## src/rtl/ocm_arbiter.sv

```systemverilog
// Two-requester round-robin arbiter for a single on-chip memory port.
// A grant is held until the owner signals done or a hold watchdog expires.
module ocm_arbiter #(
  parameter int ADDR_BITS = 12,
  parameter int MAX_HOLD  = 16
) (
  input  logic                 clk,
  input  logic                 nrst,
  input  logic                 i_req0,
  input  logic                 i_req1,
  input  logic                 i_done0,
  input  logic                 i_done1,
  input  logic [ADDR_BITS-1:0] i_addr0,
  input  logic [ADDR_BITS-1:0] i_addr1,
  input  logic [31:0]          i_data0,
  input  logic [31:0]          i_data1,
  input  logic [3:0]           i_dm_write0,
  input  logic [3:0]           i_dm_write1,
  output logic                 o_grant0,
  output logic                 o_grant1,
  output logic [ADDR_BITS-1:0] o_ocm_addr,
  output logic [31:0]          o_ocm_data,
  output logic [3:0]           o_ocm_dm_write,
  output logic                 o_timeout
);

  typedef enum logic [1:0] {
    IDLE = 2'd0,
    OWN0 = 2'd1,
    OWN1 = 2'd2
  } state_e;

  localparam logic [4:0] HOLD_LAST = 5'(MAX_HOLD - 1);

  state_e     state_q, state_d;
  logic       ptr_q, ptr_d;        // 0: requester 0 wins a tie, 1: requester 1
  logic [4:0] hold_q, hold_d;
  logic       timeout_q, timeout_d;

  logic owner, own_req, own_done, oth_req, expire;
  state_e own_state, oth_state;

  // NOTE: every variable driven here gets a default first so no path leaves it
  // unassigned; a missing default would infer a latch.
  always_comb begin
    state_d   = state_q;
    ptr_d     = ptr_q;
    hold_d    = hold_q;
    timeout_d = timeout_q;

    owner     = (state_q == OWN1);
    own_req   = owner ? i_req1  : i_req0;
    own_done  = owner ? i_done1 : i_done0;
    oth_req   = owner ? i_req0  : i_req1;
    expire    = (hold_q == HOLD_LAST);
    own_state = owner ? OWN1 : OWN0;
    oth_state = owner ? OWN0 : OWN1;

    case (state_q)
      IDLE: begin
        hold_d = 5'd0;
        if (i_req0 && i_req1) state_d = ptr_q ? OWN1 : OWN0;
        else if (i_req0)      state_d = OWN0;
        else if (i_req1)      state_d = OWN1;
      end
      OWN0, OWN1: begin
        if (own_done || expire) begin
          // A done arriving on the expiry cycle is a normal release.
          ptr_d  = ~owner;
          hold_d = 5'd0;
          if (!own_done) timeout_d = 1'b1;
          if (oth_req)      state_d = oth_state;
          else if (own_req) state_d = own_state;
          else              state_d = IDLE;
        end else begin
          hold_d = hold_q + 5'd1;
        end
      end
      default: begin
        state_d = IDLE;
        hold_d  = 5'd0;
      end
    endcase
  end

  // NOTE: sequential state uses non-blocking assignments so all registers
  // update together from pre-edge values.
  always_ff @(posedge clk or negedge nrst) begin
    if (!nrst) begin
      state_q   <= IDLE;
      ptr_q     <= 1'b0;
      hold_q    <= 5'd0;
      timeout_q <= 1'b0;
    end else begin
      state_q   <= state_d;
      ptr_q     <= ptr_d;
      hold_q    <= hold_d;
      timeout_q <= timeout_d;
    end
  end

  assign o_grant0  = (state_q == OWN0);
  assign o_grant1  = (state_q == OWN1);
  assign o_timeout = timeout_q;

  // Outputs decode straight from the state register, so async reset zeroes
  // the write enables without waiting for a clock edge.
  always_comb begin
    o_ocm_addr     = '0;
    o_ocm_data     = '0;
    o_ocm_dm_write = '0;
    case (state_q)
      OWN0: begin
        o_ocm_addr     = i_addr0;
        o_ocm_data     = i_data0;
        o_ocm_dm_write = i_dm_write0;
      end
      OWN1: begin
        o_ocm_addr     = i_addr1;
        o_ocm_data     = i_data1;
        o_ocm_dm_write = i_dm_write1;
      end
      default: ;
    endcase
  end

endmodule

```

## config.mk

```make
export PLATFORM = ihp-sg13g2
export DESIGN_NAME = ocm_arbiter
export DESIGN_NICKNAME = d
export VERILOG_FILES = /design/src/rtl/ocm_arbiter.sv
export SDC_FILE = /design/constraint.sdc
export NUM_CORES = 1
export LEC_CHECK = 0
export ABC_AREA = 1
export BUFFER_PORTS_ARGS = -buffer_cell sg13g2_buf_2
export CORE_AREA = 24 24 100 103
export CTS_CLUSTER_SIZE = 8
export DETAILED_ROUTE_END_ITERATION = 12
export DIE_AREA = 0 0 124 127
export HOLD_SLACK_MARGIN = 0.15
export MAX_ROUTING_LAYER = Metal4
export PLACE_DENSITY = 0.78
export SLEW_MARGIN = 40
export SYNTH_ARGS = -nofsm -noshare
export SYNTH_HDL_FRONTEND = slang
export SYNTH_SLANG_ARGS = --single-unit
```

## constraint.sdc

```tcl
create_clock -name clk -period 1 [get_ports clk]
set_input_delay 0.2 -clock clk [delete_from_list [all_inputs] [get_ports clk]]
set_output_delay 0.2 -clock clk [all_outputs]
set_load 0.02 [all_outputs]
```

==> impl_metrics.env, run 1 <==
export IMPL_hold_path_class="in -> async"
export IMPL_cts_root_buf="buf_4"
export IMPL_start_kind="flop"
export IMPL_dieArea_um2=15700
export IMPL_route_detailed_drc=0
export IMPL_metal4_length_um=158
export IMPL_diodes=0
export IMPL_via_count=1915
export IMPL_routabilityCongestion=0.805
export IMPL_drive_gt1_share_pct=57.8
export IMPL_status="complete, but fails checks"
export IMPL_grt_overflow_total=0
export IMPL_synth_most_common_cell="nand2_1"
export IMPL_seq_area_frac_synth_pct=21.9
export IMPL_grtUsageTotal_pct=11.4
export IMPL_grt_max_degree=9
export IMPL_drv_slew=0
export IMPL_power_density_nw_per_um2=1060
export IMPL_power_leakage_uw=0.138
export IMPL_synth_seq_cells=9
export IMPL_initial_utilization_pct=35.1
export IMPL_firstDrtPassIters=4
export IMPL_avgRoutedWirePerCell_um=25.1
export IMPL_setup_viol=52
export IMPL_yosys_top_cells_area="o21ai_1, nand2_1, dfrbpq_1"
export IMPL_pin_count=153
export IMPL_drtAntennaViolNets=0
export IMPL_p_comb_share_pct=81.5
export IMPL_clk_pin_slew_ns=0.04
export IMPL_final_cells=398
export IMPL_clk_insertion_delay_late_ns=0.17
export IMPL_finalCritPeriodShare_pct=121
export IMPL_p_int_uw=2570
export IMPL_dp_cells=380
export IMPL_synth_top_area_share_pct=23.0
export IMPL_first_global_vias=1952
export IMPL_via_per_inst=4.81
export IMPL_wl_metal2_mm=5.17
export IMPL_synth_nets=319
export IMPL_worstMarginPinSlew_ns=0.175
export IMPL_violations="setup timing"
export IMPL_core_um2=5730
export IMPL_switching_share_pct=43.5
export IMPL_placementRows=20
export IMPL_metal3WireLength_mm=4.65
export IMPL_fmax_ghz=0.829
export IMPL_seqPwrFrac_pct=14.3
export IMPL_area_growth_pct=113
export IMPL_synthTopCellsByCount="nand2_1, inv_1, o21ai_1, dfrbpq_1, buf_1"
export IMPL_ir_worst_vdd_v=0.0180
export IMPL_arrival_ns=1.01
export IMPL_fin_nets=501
export IMPL_critPathRequiredTime_ns=0.80
export IMPL_finalClockSkew_ns=0.00299
export IMPL_timing_final_hold_violations=0
export IMPL_nWellTaps=0
export IMPL_slew_headroom_pct=93.0
export IMPL_netlist_area_um2=2010
export IMPL_tritoncts="done"
export IMPL_synth_area_leader_cell="o21ai_1"
export IMPL_hpwl_mm=8.25
export IMPL_finalCriticalPeriod_ns=1.21
export IMPL_dieHeight_um=127
export IMPL_cts_sink_count=9
export IMPL_power_switching_uw=1980
export IMPL_setup_slack_ns=-0.206
export IMPL_cts_max_level=1
export IMPL_yosysWarnings=1
export IMPL_antenna_found_initial=0
export IMPL_grt_pass1_wl_mm=14.0
export IMPL_p_clk_share_pct=4.2
export IMPL_drv_cap=0
export IMPL_syn_area_per_cell_um2=9.27
export IMPL_fillers=262
export IMPL_synth_cell_type_count=16
export IMPL_cts_max_path_buffers=2
export IMPL_path_max_fanout=8
export IMPL_wl_mm=9.97
export IMPL_critPathCaptureType="primary output"
export IMPL_synth_main_ff_cell="dfrbpq_1"
export IMPL_crit_type="reg -> out"
export IMPL_io_buffers=152
export IMPL_rsz0062_at_grt="true"
export IMPL_die_x_um=124
export IMPL_cts_buffers=3
export IMPL_syn_inst=217
export IMPL_drt_iter0_drc=87
export IMPL_fin_util_pct=74.9
export IMPL_drv_fanout=0
[cell usage in the layout, fill, tap and decap left out, drive strengths merged]
| cell | n |
|---|---|
| buf | 192 |
| nand2 | 64 |
| inv | 59 |
| o21ai | 51 |
| dfrbpq | 9 |
| nor2 | 6 |
| nor3 | 6 |
| nand3 | 5 |
| nor2b | 2 |
| nand2b | 2 |
| xor2 | 1 |
| a21oi | 1 |
[critical path, stage by stage (launching register included)]
cell and delay [ns]:
dfrbpq_2 0.19, inv_4 0.03, nand2_2 0.09, buf_8 0.11
buf_16 0.08, buf_16 0.07, o21ai_1 0.12, buf_2 0.15
[per-layer routing]
layer	part of all wire [%]	up-vias	track usage, %
Metal4	1.6	0	0
Metal2	52	856	19.7
Metal3	47	42	13.7
Metal5	0	-	-
Metal1	-	1017	-
[stage by stage]
step           area (um2)  total power, uW  TNS (ns)  worst slack [ns]  hold slack [ns]
5_1_grt              4290             4810     -9.62            -0.277            0.238
4_1_cts              4030             4090     -5.54            -0.147            0.244
3_3_place_gp         3530             3230         0            0.0440            0.260
6_report             4290             4540     -6.03            -0.206            0.248
3_5_place_dp         3560             3290     -3.83            -0.320            0.261
2_1_floorplan        2010             2060         0            0.0354            0.245
[registers in the layout, summed over array words and instances (netlist names)]
register,count
hold_q,5
state_q,2
o_timeout,1
ptr_q,1
[path summary, 6_finish.rpt]
check,from,to,slack (ns),cells past startpoint
hold reg to reg,hold_q[0],hold_q[0],0.28,1
max in group asynchronous,nrst,hold_q[2],0.55,2
setup reg to reg,state_q[0],state_q[1],-0.03,11
hold / removal,nrst,hold_q[0],0.25,1
min in group clk,hold_q[0],hold_q[0],0.28,1
setup / recovery,state_q[0],o_ocm_data[25],-0.21,7
[power by group through the flow]
stage                     sequential (uW)  combinational (uW)  clock, uW
after CTS                             642                3250        195
after detailed placement              642                2640          0
after global routing                  658                3940        216
final                                 650                3700        192
after floorplan                       640                1420          0
after global placement                640                2590          0
[cell type report]
class	count	area [um2]	share of cell area [%]
multi-input cells	138	1320	30.8
repair buffers	189	2150	50.1
inverters	58	325	7.57
flip-flops and latches	9	445	10.4
clock buffers	3	43.5	1.01
clock inverters	1	5.44	0.127
[cells by family (layout without fill, tap and decap cells)]
kind of cell | count (synthesis) | count (layout) | synth area share, %
AO/OA/AOI/OAI | 52 | 52 | 23.4
XOR/XNOR | 1 | 1 | 0.721
flip-flops | 9 | 9 | 21.9
buffers and inverters | 70 | 251 | 21.2
AND/OR/NAND/NOR | 85 | 85 | 32.7
[timing repair]
action | 4_1_cts | 5_1_grt
gates resized for setup | 52 | 35
pin swaps | 4 | 5
setup buffers | 16 | 4
gates cloned | 0 | 0
hold buffers | 0 | 0
endpoints found under the setup margin | 50 | 59
(Power assumes the default switching activity.)
==> run 2: changes to the inputs <==
Settings changed: CORE_AREA 24 24 100 103 to 18 18 98 101, DIE_AREA 0 0 124 127 to 0 0 116 119, PLACE_DENSITY 0.78 to 0.74.
Clock period 1 ns to 1.1 ns, I/O delays scaled along.
==> impl_metrics.env, run 2 (synthesis results as in run 1) <==
export IMPL_largest_reg_flops=5
export IMPL_path_max_fanout=6
export IMPL_path_depth=6
export IMPL_finalClockSkew_ns=0.00108
export IMPL_fillers=369
export IMPL_multi_input_area_um2=1220
export IMPL_p_comb_share_pct=79.3
export IMPL_via_per_inst=4.51
export IMPL_cts_buffers=3
export IMPL_placementRows=21
export IMPL_hpwl_mm=7.22
export IMPL_diodes=0
export IMPL_via_count=1758
export IMPL_slew_headroom_pct=91.1
export IMPL_fin_area_um2=3980
export IMPL_crit_buf_inv=4
export IMPL_finalCriticalPeriod_ns=1.13
export IMPL_routabilityCongestion=0.780
export IMPL_start_kind="flop"
export IMPL_area_growth_pct=97.6
export IMPL_status="complete, but fails checks"
export IMPL_placed_cell_area_um2=3490
export IMPL_power_leakage_uw=0.179
export IMPL_tritoncts="done"
export IMPL_place_ws_ns=0.0229
export IMPL_dieArea_um2=13800
export IMPL_clk_pin_slew_ns=0.04
export IMPL_grt_pass1_wl_mm=11.8
export IMPL_antenna_found_initial=0
export IMPL_worstMarginPinSlew_ns=0.224
export IMPL_p_clk_share_pct=4.7
export IMPL_power_density_nw_per_um2=921
export IMPL_hold_buffers=0
export IMPL_drt_iter0_drc=42
export IMPL_layout_common_cells="buf_2, inv_1, o21ai_1"
export IMPL_route_detailed_drc=0
export IMPL_core_um2=6330
export IMPL_regMostFlops="hold_q"
export IMPL_reg_top3="hold_q x5, state_q x2"
export IMPL_grt_overflow_total=0
export IMPL_power_switching_uw=1610
export IMPL_drive_gt1_share_pct=51.5
export IMPL_cts_sink_count=9
export IMPL_hold_path_class="in -> async"
export IMPL_slowest_delay_ns=0.19
export IMPL_critPathCaptureType="primary output"
export IMPL_clk_insertion_delay_late_ns=0.16
export IMPL_critPathSlowestCell="dfrbpq_2"
export IMPL_avgRoutedWirePerCell_um=21.0
export IMPL_drtAntennaViolNets=0
export IMPL_initial_utilization_pct=31.8
export IMPL_critPathRequiredTime_ns=0.88
export IMPL_firstDrtPassIters=4
export IMPL_fin_nets=493
export IMPL_nWellTaps=0
export IMPL_drv_fanout=0
export IMPL_regArea_um2=445
export IMPL_setup_viol=42
export IMPL_seqPwrFrac_pct=16.1
export IMPL_timing_final_hold_violations=0
export IMPL_violations="setup timing"
export IMPL_grt_max_degree=9
export IMPL_die_x_um=116
export IMPL_arrival_ns=0.91
export IMPL_wl_mm=8.20
export IMPL_crit_type="reg -> out"
export IMPL_first_global_vias=1744
export IMPL_final_common_cell="buf_2"
export IMPL_worstPathCellList="inv_4, nand2_2, buf_8, buf_4, o21ai_1, buf_2"
export IMPL_switching_share_pct=43.9
export IMPL_cts_max_level=1
export IMPL_finalCritPeriodShare_pct=103
export IMPL_drv_cap=0
export IMPL_grtUsageTotal_pct=10.8
export IMPL_io_buffers=152
export IMPL_path_delay_family="buffers and inverters"
export IMPL_cts_max_path_buffers=2
export IMPL_rsz0062_at_grt="true"
export IMPL_fmax_ghz=0.884
export IMPL_ir_worst_vdd_v=0.0145
export IMPL_r2r_cells=7
export IMPL_cts_root_buf="buf_4"
export IMPL_setup_slack_ns=-0.0317
export IMPL_pin_count=153
export IMPL_drv_slew=0
export IMPL_dieHeight_um=119
export IMPL_p_int_uw=2050
export IMPL_whs_ns=0.217
## run 2: routing by layer
layer | global-route usage, % | wire [um] | vias to the layer above
Metal1 | - | - | 1003
Metal2 | 18.9 | 4270 | 728
Metal3 | 12.7 | 3850 | 27
Metal4 | 0 | 76 | 0
Metal5 | - | 0 | -
## run 2: final timing paths
check | start | end | slack, ns
setup / recovery | state_q[0] | o_ocm_addr[11] | -0.03
hold / removal | nrst | o_timeout | 0.22
setup reg to reg | state_q[1] | state_q[1] | 0.08
hold reg to reg | hold_q[0] | hold_q[0] | 0.27
max in group asynchronous | nrst | hold_q[0] | 0.60
min in group clk | hold_q[0] | hold_q[0] | 0.27
## run 2: power groups by stage
stage          clock (uW)  sequential, uW  combinational (uW)
3_5_place_dp            0             581                2290
4_1_cts               178             581                2470
2_1_floorplan           0             581                1290
3_3_place_gp            0             581                2250
5_1_grt               195             596                3110
6_report              172             588                2900
## run 2: repair_timing
item                       CTS  global route
setup buffers                2             7
gates resized for setup     17            36
setup endpoints to repair   46            51
pin swaps                    0             7
## run 2: final cells by class
| type | count | area share [%] |
|---|---|---|
| repair buffers | 181 | 48.8 |
| flip-flops and latches | 9 | 11.2 |
| clock buffers | 3 | 1.10 |
| clock inverters | 1 | 0.137 |
| inverters | 58 | 8.08 |
| multi-input cells | 138 | 30.7 |
## run 2: worst register-to-register path, stage delays in order (launching register included)
cell,delay (ns)
dfrbpq_2,0.21
buf_1,0.13
xor2_1,0.16
nor2b_2,0.15
nand2_2,0.09
nand2_1,0.07
nand2_1,0.06
nand2_1,0.03
## run 2: metrics by stage
step	total power, uW	instances	TNS [ns]	util, %
global route	3900	390	-4.06	62.9
detailed placement	2870	378	0	55.2
finish	3660	390	-0.509	62.9
floorplan	1870	217	0	-
CTS	3230	384	-1.25	57.9
global placement	2830	378	0	55.2
==> run 3: changes to the inputs <==
Settings changed: CORE_AREA 18 18 98 101 to 18 18 101 104, DIE_AREA 0 0 116 119 to 0 0 119 122, PLACE_DENSITY 0.74 to 0.69.
==> impl_metrics.env, run 3 (synthesis results as in run 1) <==
export IMPL_status="complete, but fails checks"
export IMPL_violations="setup timing"
export IMPL_avgRoutedWirePerCell_um=21.4
export IMPL_crit_end="o_ocm_data[25]"
export IMPL_timing_final_hold_violations=0
export IMPL_wl_mm=8.25
export IMPL_grt_pass1_wl_mm=11.3
export IMPL_place_ws_ns=0.0300
export IMPL_fin_util_pct=57.6
export IMPL_drive_gt1_share_pct=55.3
export IMPL_seqPwrFrac_pct=16.3
export IMPL_final_common_cell="buf_2"
export IMPL_cts_max_level=1
export IMPL_die_x_um=119
export IMPL_rsz0062_at_grt="true"
export IMPL_arrival_ns=0.93
export IMPL_clk_insertion_delay_late_ns=0.16
export IMPL_grt_max_degree=9
export IMPL_pin_count=153
export IMPL_io_buffers=152
export IMPL_cts_root_buf="buf_4"
export IMPL_via_per_inst=4.57
export IMPL_cts_max_path_buffers=2
export IMPL_tritoncts="done"
export IMPL_r2r_start="state_q[1]"
export IMPL_first_global_vias=1740
export IMPL_drtAntennaViolNets=0
export IMPL_placementRows=22
export IMPL_largest_reg_flops=5
export IMPL_setup_slack_ns=-0.0482
export IMPL_power_uw=3610
export IMPL_regMostFlops="hold_q"
export IMPL_crit_type="reg -> out"
export IMPL_finalCritPeriodShare_pct=104
export IMPL_routabilityCongestion=0.753
export IMPL_layout_common_cells="buf_2, inv_1, o21ai_1"
export IMPL_p_comb_share_pct=78.8
export IMPL_path_max_fanout=8
export IMPL_grt_overflow_total=0
export IMPL_critPathRequiredTime_ns=0.88
export IMPL_r2r_cells=7
export IMPL_cts_buffers=3
export IMPL_switching_share_pct=44.7
export IMPL_antenna_found_initial=0
export IMPL_power_density_nw_per_um2=912
export IMPL_multi_input_area_um2=1260
export IMPL_dieArea_um2=14500
export IMPL_finalCriticalPeriod_ns=1.15
export IMPL_via_count=1759
export IMPL_grtUsageTotal_pct=10.0
export IMPL_core_um2=6870
export IMPL_drt_iter0_drc=59
export IMPL_drv_fanout=0
export IMPL_area_growth_pct=96.5
export IMPL_slew_headroom_pct=93.4
export IMPL_drv_cap=0
export IMPL_setup_viol=43
export IMPL_worstMarginPinSlew_ns=0.165
export IMPL_ir_worst_vdd_v=0.0156
export IMPL_nWellTaps=0
export IMPL_r2r_slack_ns=0.11
export IMPL_fmax_ghz=0.871
export IMPL_start_kind="flop"
export IMPL_hold_path_class="in -> async"
export IMPL_critPathCaptureType="primary output"
export IMPL_power_switching_uw=1610
export IMPL_dieHeight_um=122
export IMPL_startpoint="state_q[0]"
export IMPL_drv_slew=0
export IMPL_hpwl_mm=7.04
export IMPL_fin_nets=488
export IMPL_power_leakage_uw=0.214
export IMPL_clk_pin_slew_ns=0.04
export IMPL_diodes=0
export IMPL_initial_utilization_pct=29.3
export IMPL_finalClockSkew_ns=0.000649
export IMPL_firstDrtPassIters=4
export IMPL_p_clk_share_pct=4.9
export IMPL_hold_buffers=0
export IMPL_regArea_um2=445
export IMPL_reg_top3="hold_q x5, state_q x2"
export IMPL_r2r_end="state_q[1]"
export IMPL_fillers=414
export IMPL_cts_sink_count=9
export IMPL_route_detailed_drc=0
export IMPL_p_int_uw=1990
[run 3: changes by cell type in the layout (fill, tap and decap cells not counted), sizes merged]
cell / previous run / this run
buf: 184 / 179
[run 3: repair_timing]
action                     4_1_cts  5_1_grt
gates resized for setup         20       48
setup endpoints to repair       43       49
setup buffers                    3        2
pin swaps                        0        5
[run 3: worst min-delay path by stage]
stage	to	slack, ns	cells past startpoint
after CTS	hold_q[1]	0.24	1
final	hold_q[1]	0.25	1
after floorplan	hold_q[0]	0.24	1
after global placement	hold_q[0]	0.26	1
after detailed placement	hold_q[4]	0.27	2
after global routing	hold_q[2]	0.24	1
[run 3: area by class of cell]
cell class	count	area share, %
repair buffers	176	47.4
inverters	58	8.12
clock buffers	3	1.10
multi-input cells	138	32.0
clock inverters	1	0.138
flip-flops and latches	9	11.2
[run 3: worst max-delay path, cell delays in order (launching register included)]
cell and delay [ns]:
dfrbpq_2 0.20, inv_4 0.04, nor2_2 0.10, buf_8 0.12, buf_16 0.08, nand2_2 0.04, o21ai_1 0.05, buf_2 0.14
[run 3: layer usage]
layer   routed length [um]  global-route usage [%]
Metal2                4330                    17.6
Metal3                3870                    11.8
Metal4                  59                       0
Metal5                   0                       -
[run 3: power groups by stage]
stage / registers, uW / logic [uW] / clock network (uW)
2_1_floorplan: 581 / 1290 / 0
3_3_place_gp: 579 / 2210 / 0
3_5_place_dp: 584 / 2220 / 0
4_1_cts: 581 / 2410 / 180
5_1_grt: 596 / 3050 / 195
6_report: 589 / 2840 / 175
[run 3: per-stage QoR]
| step | hold slack, ns | cell area (um2) | setup TNS [ns] | cells |
|---|---|---|---|---|
| after floorplan | 0.245 | 2010 | 0 | 217 |
| after global placement | 0.258 | 3450 | 0 | 376 |
| after detailed placement | 0.274 | 3450 | 0 | 376 |
| after CTS | 0.243 | 3630 | -0.758 | 383 |
| after global routing | 0.245 | 3950 | -3.68 | 385 |
| final | 0.246 | 3950 | -0.771 | 385 |
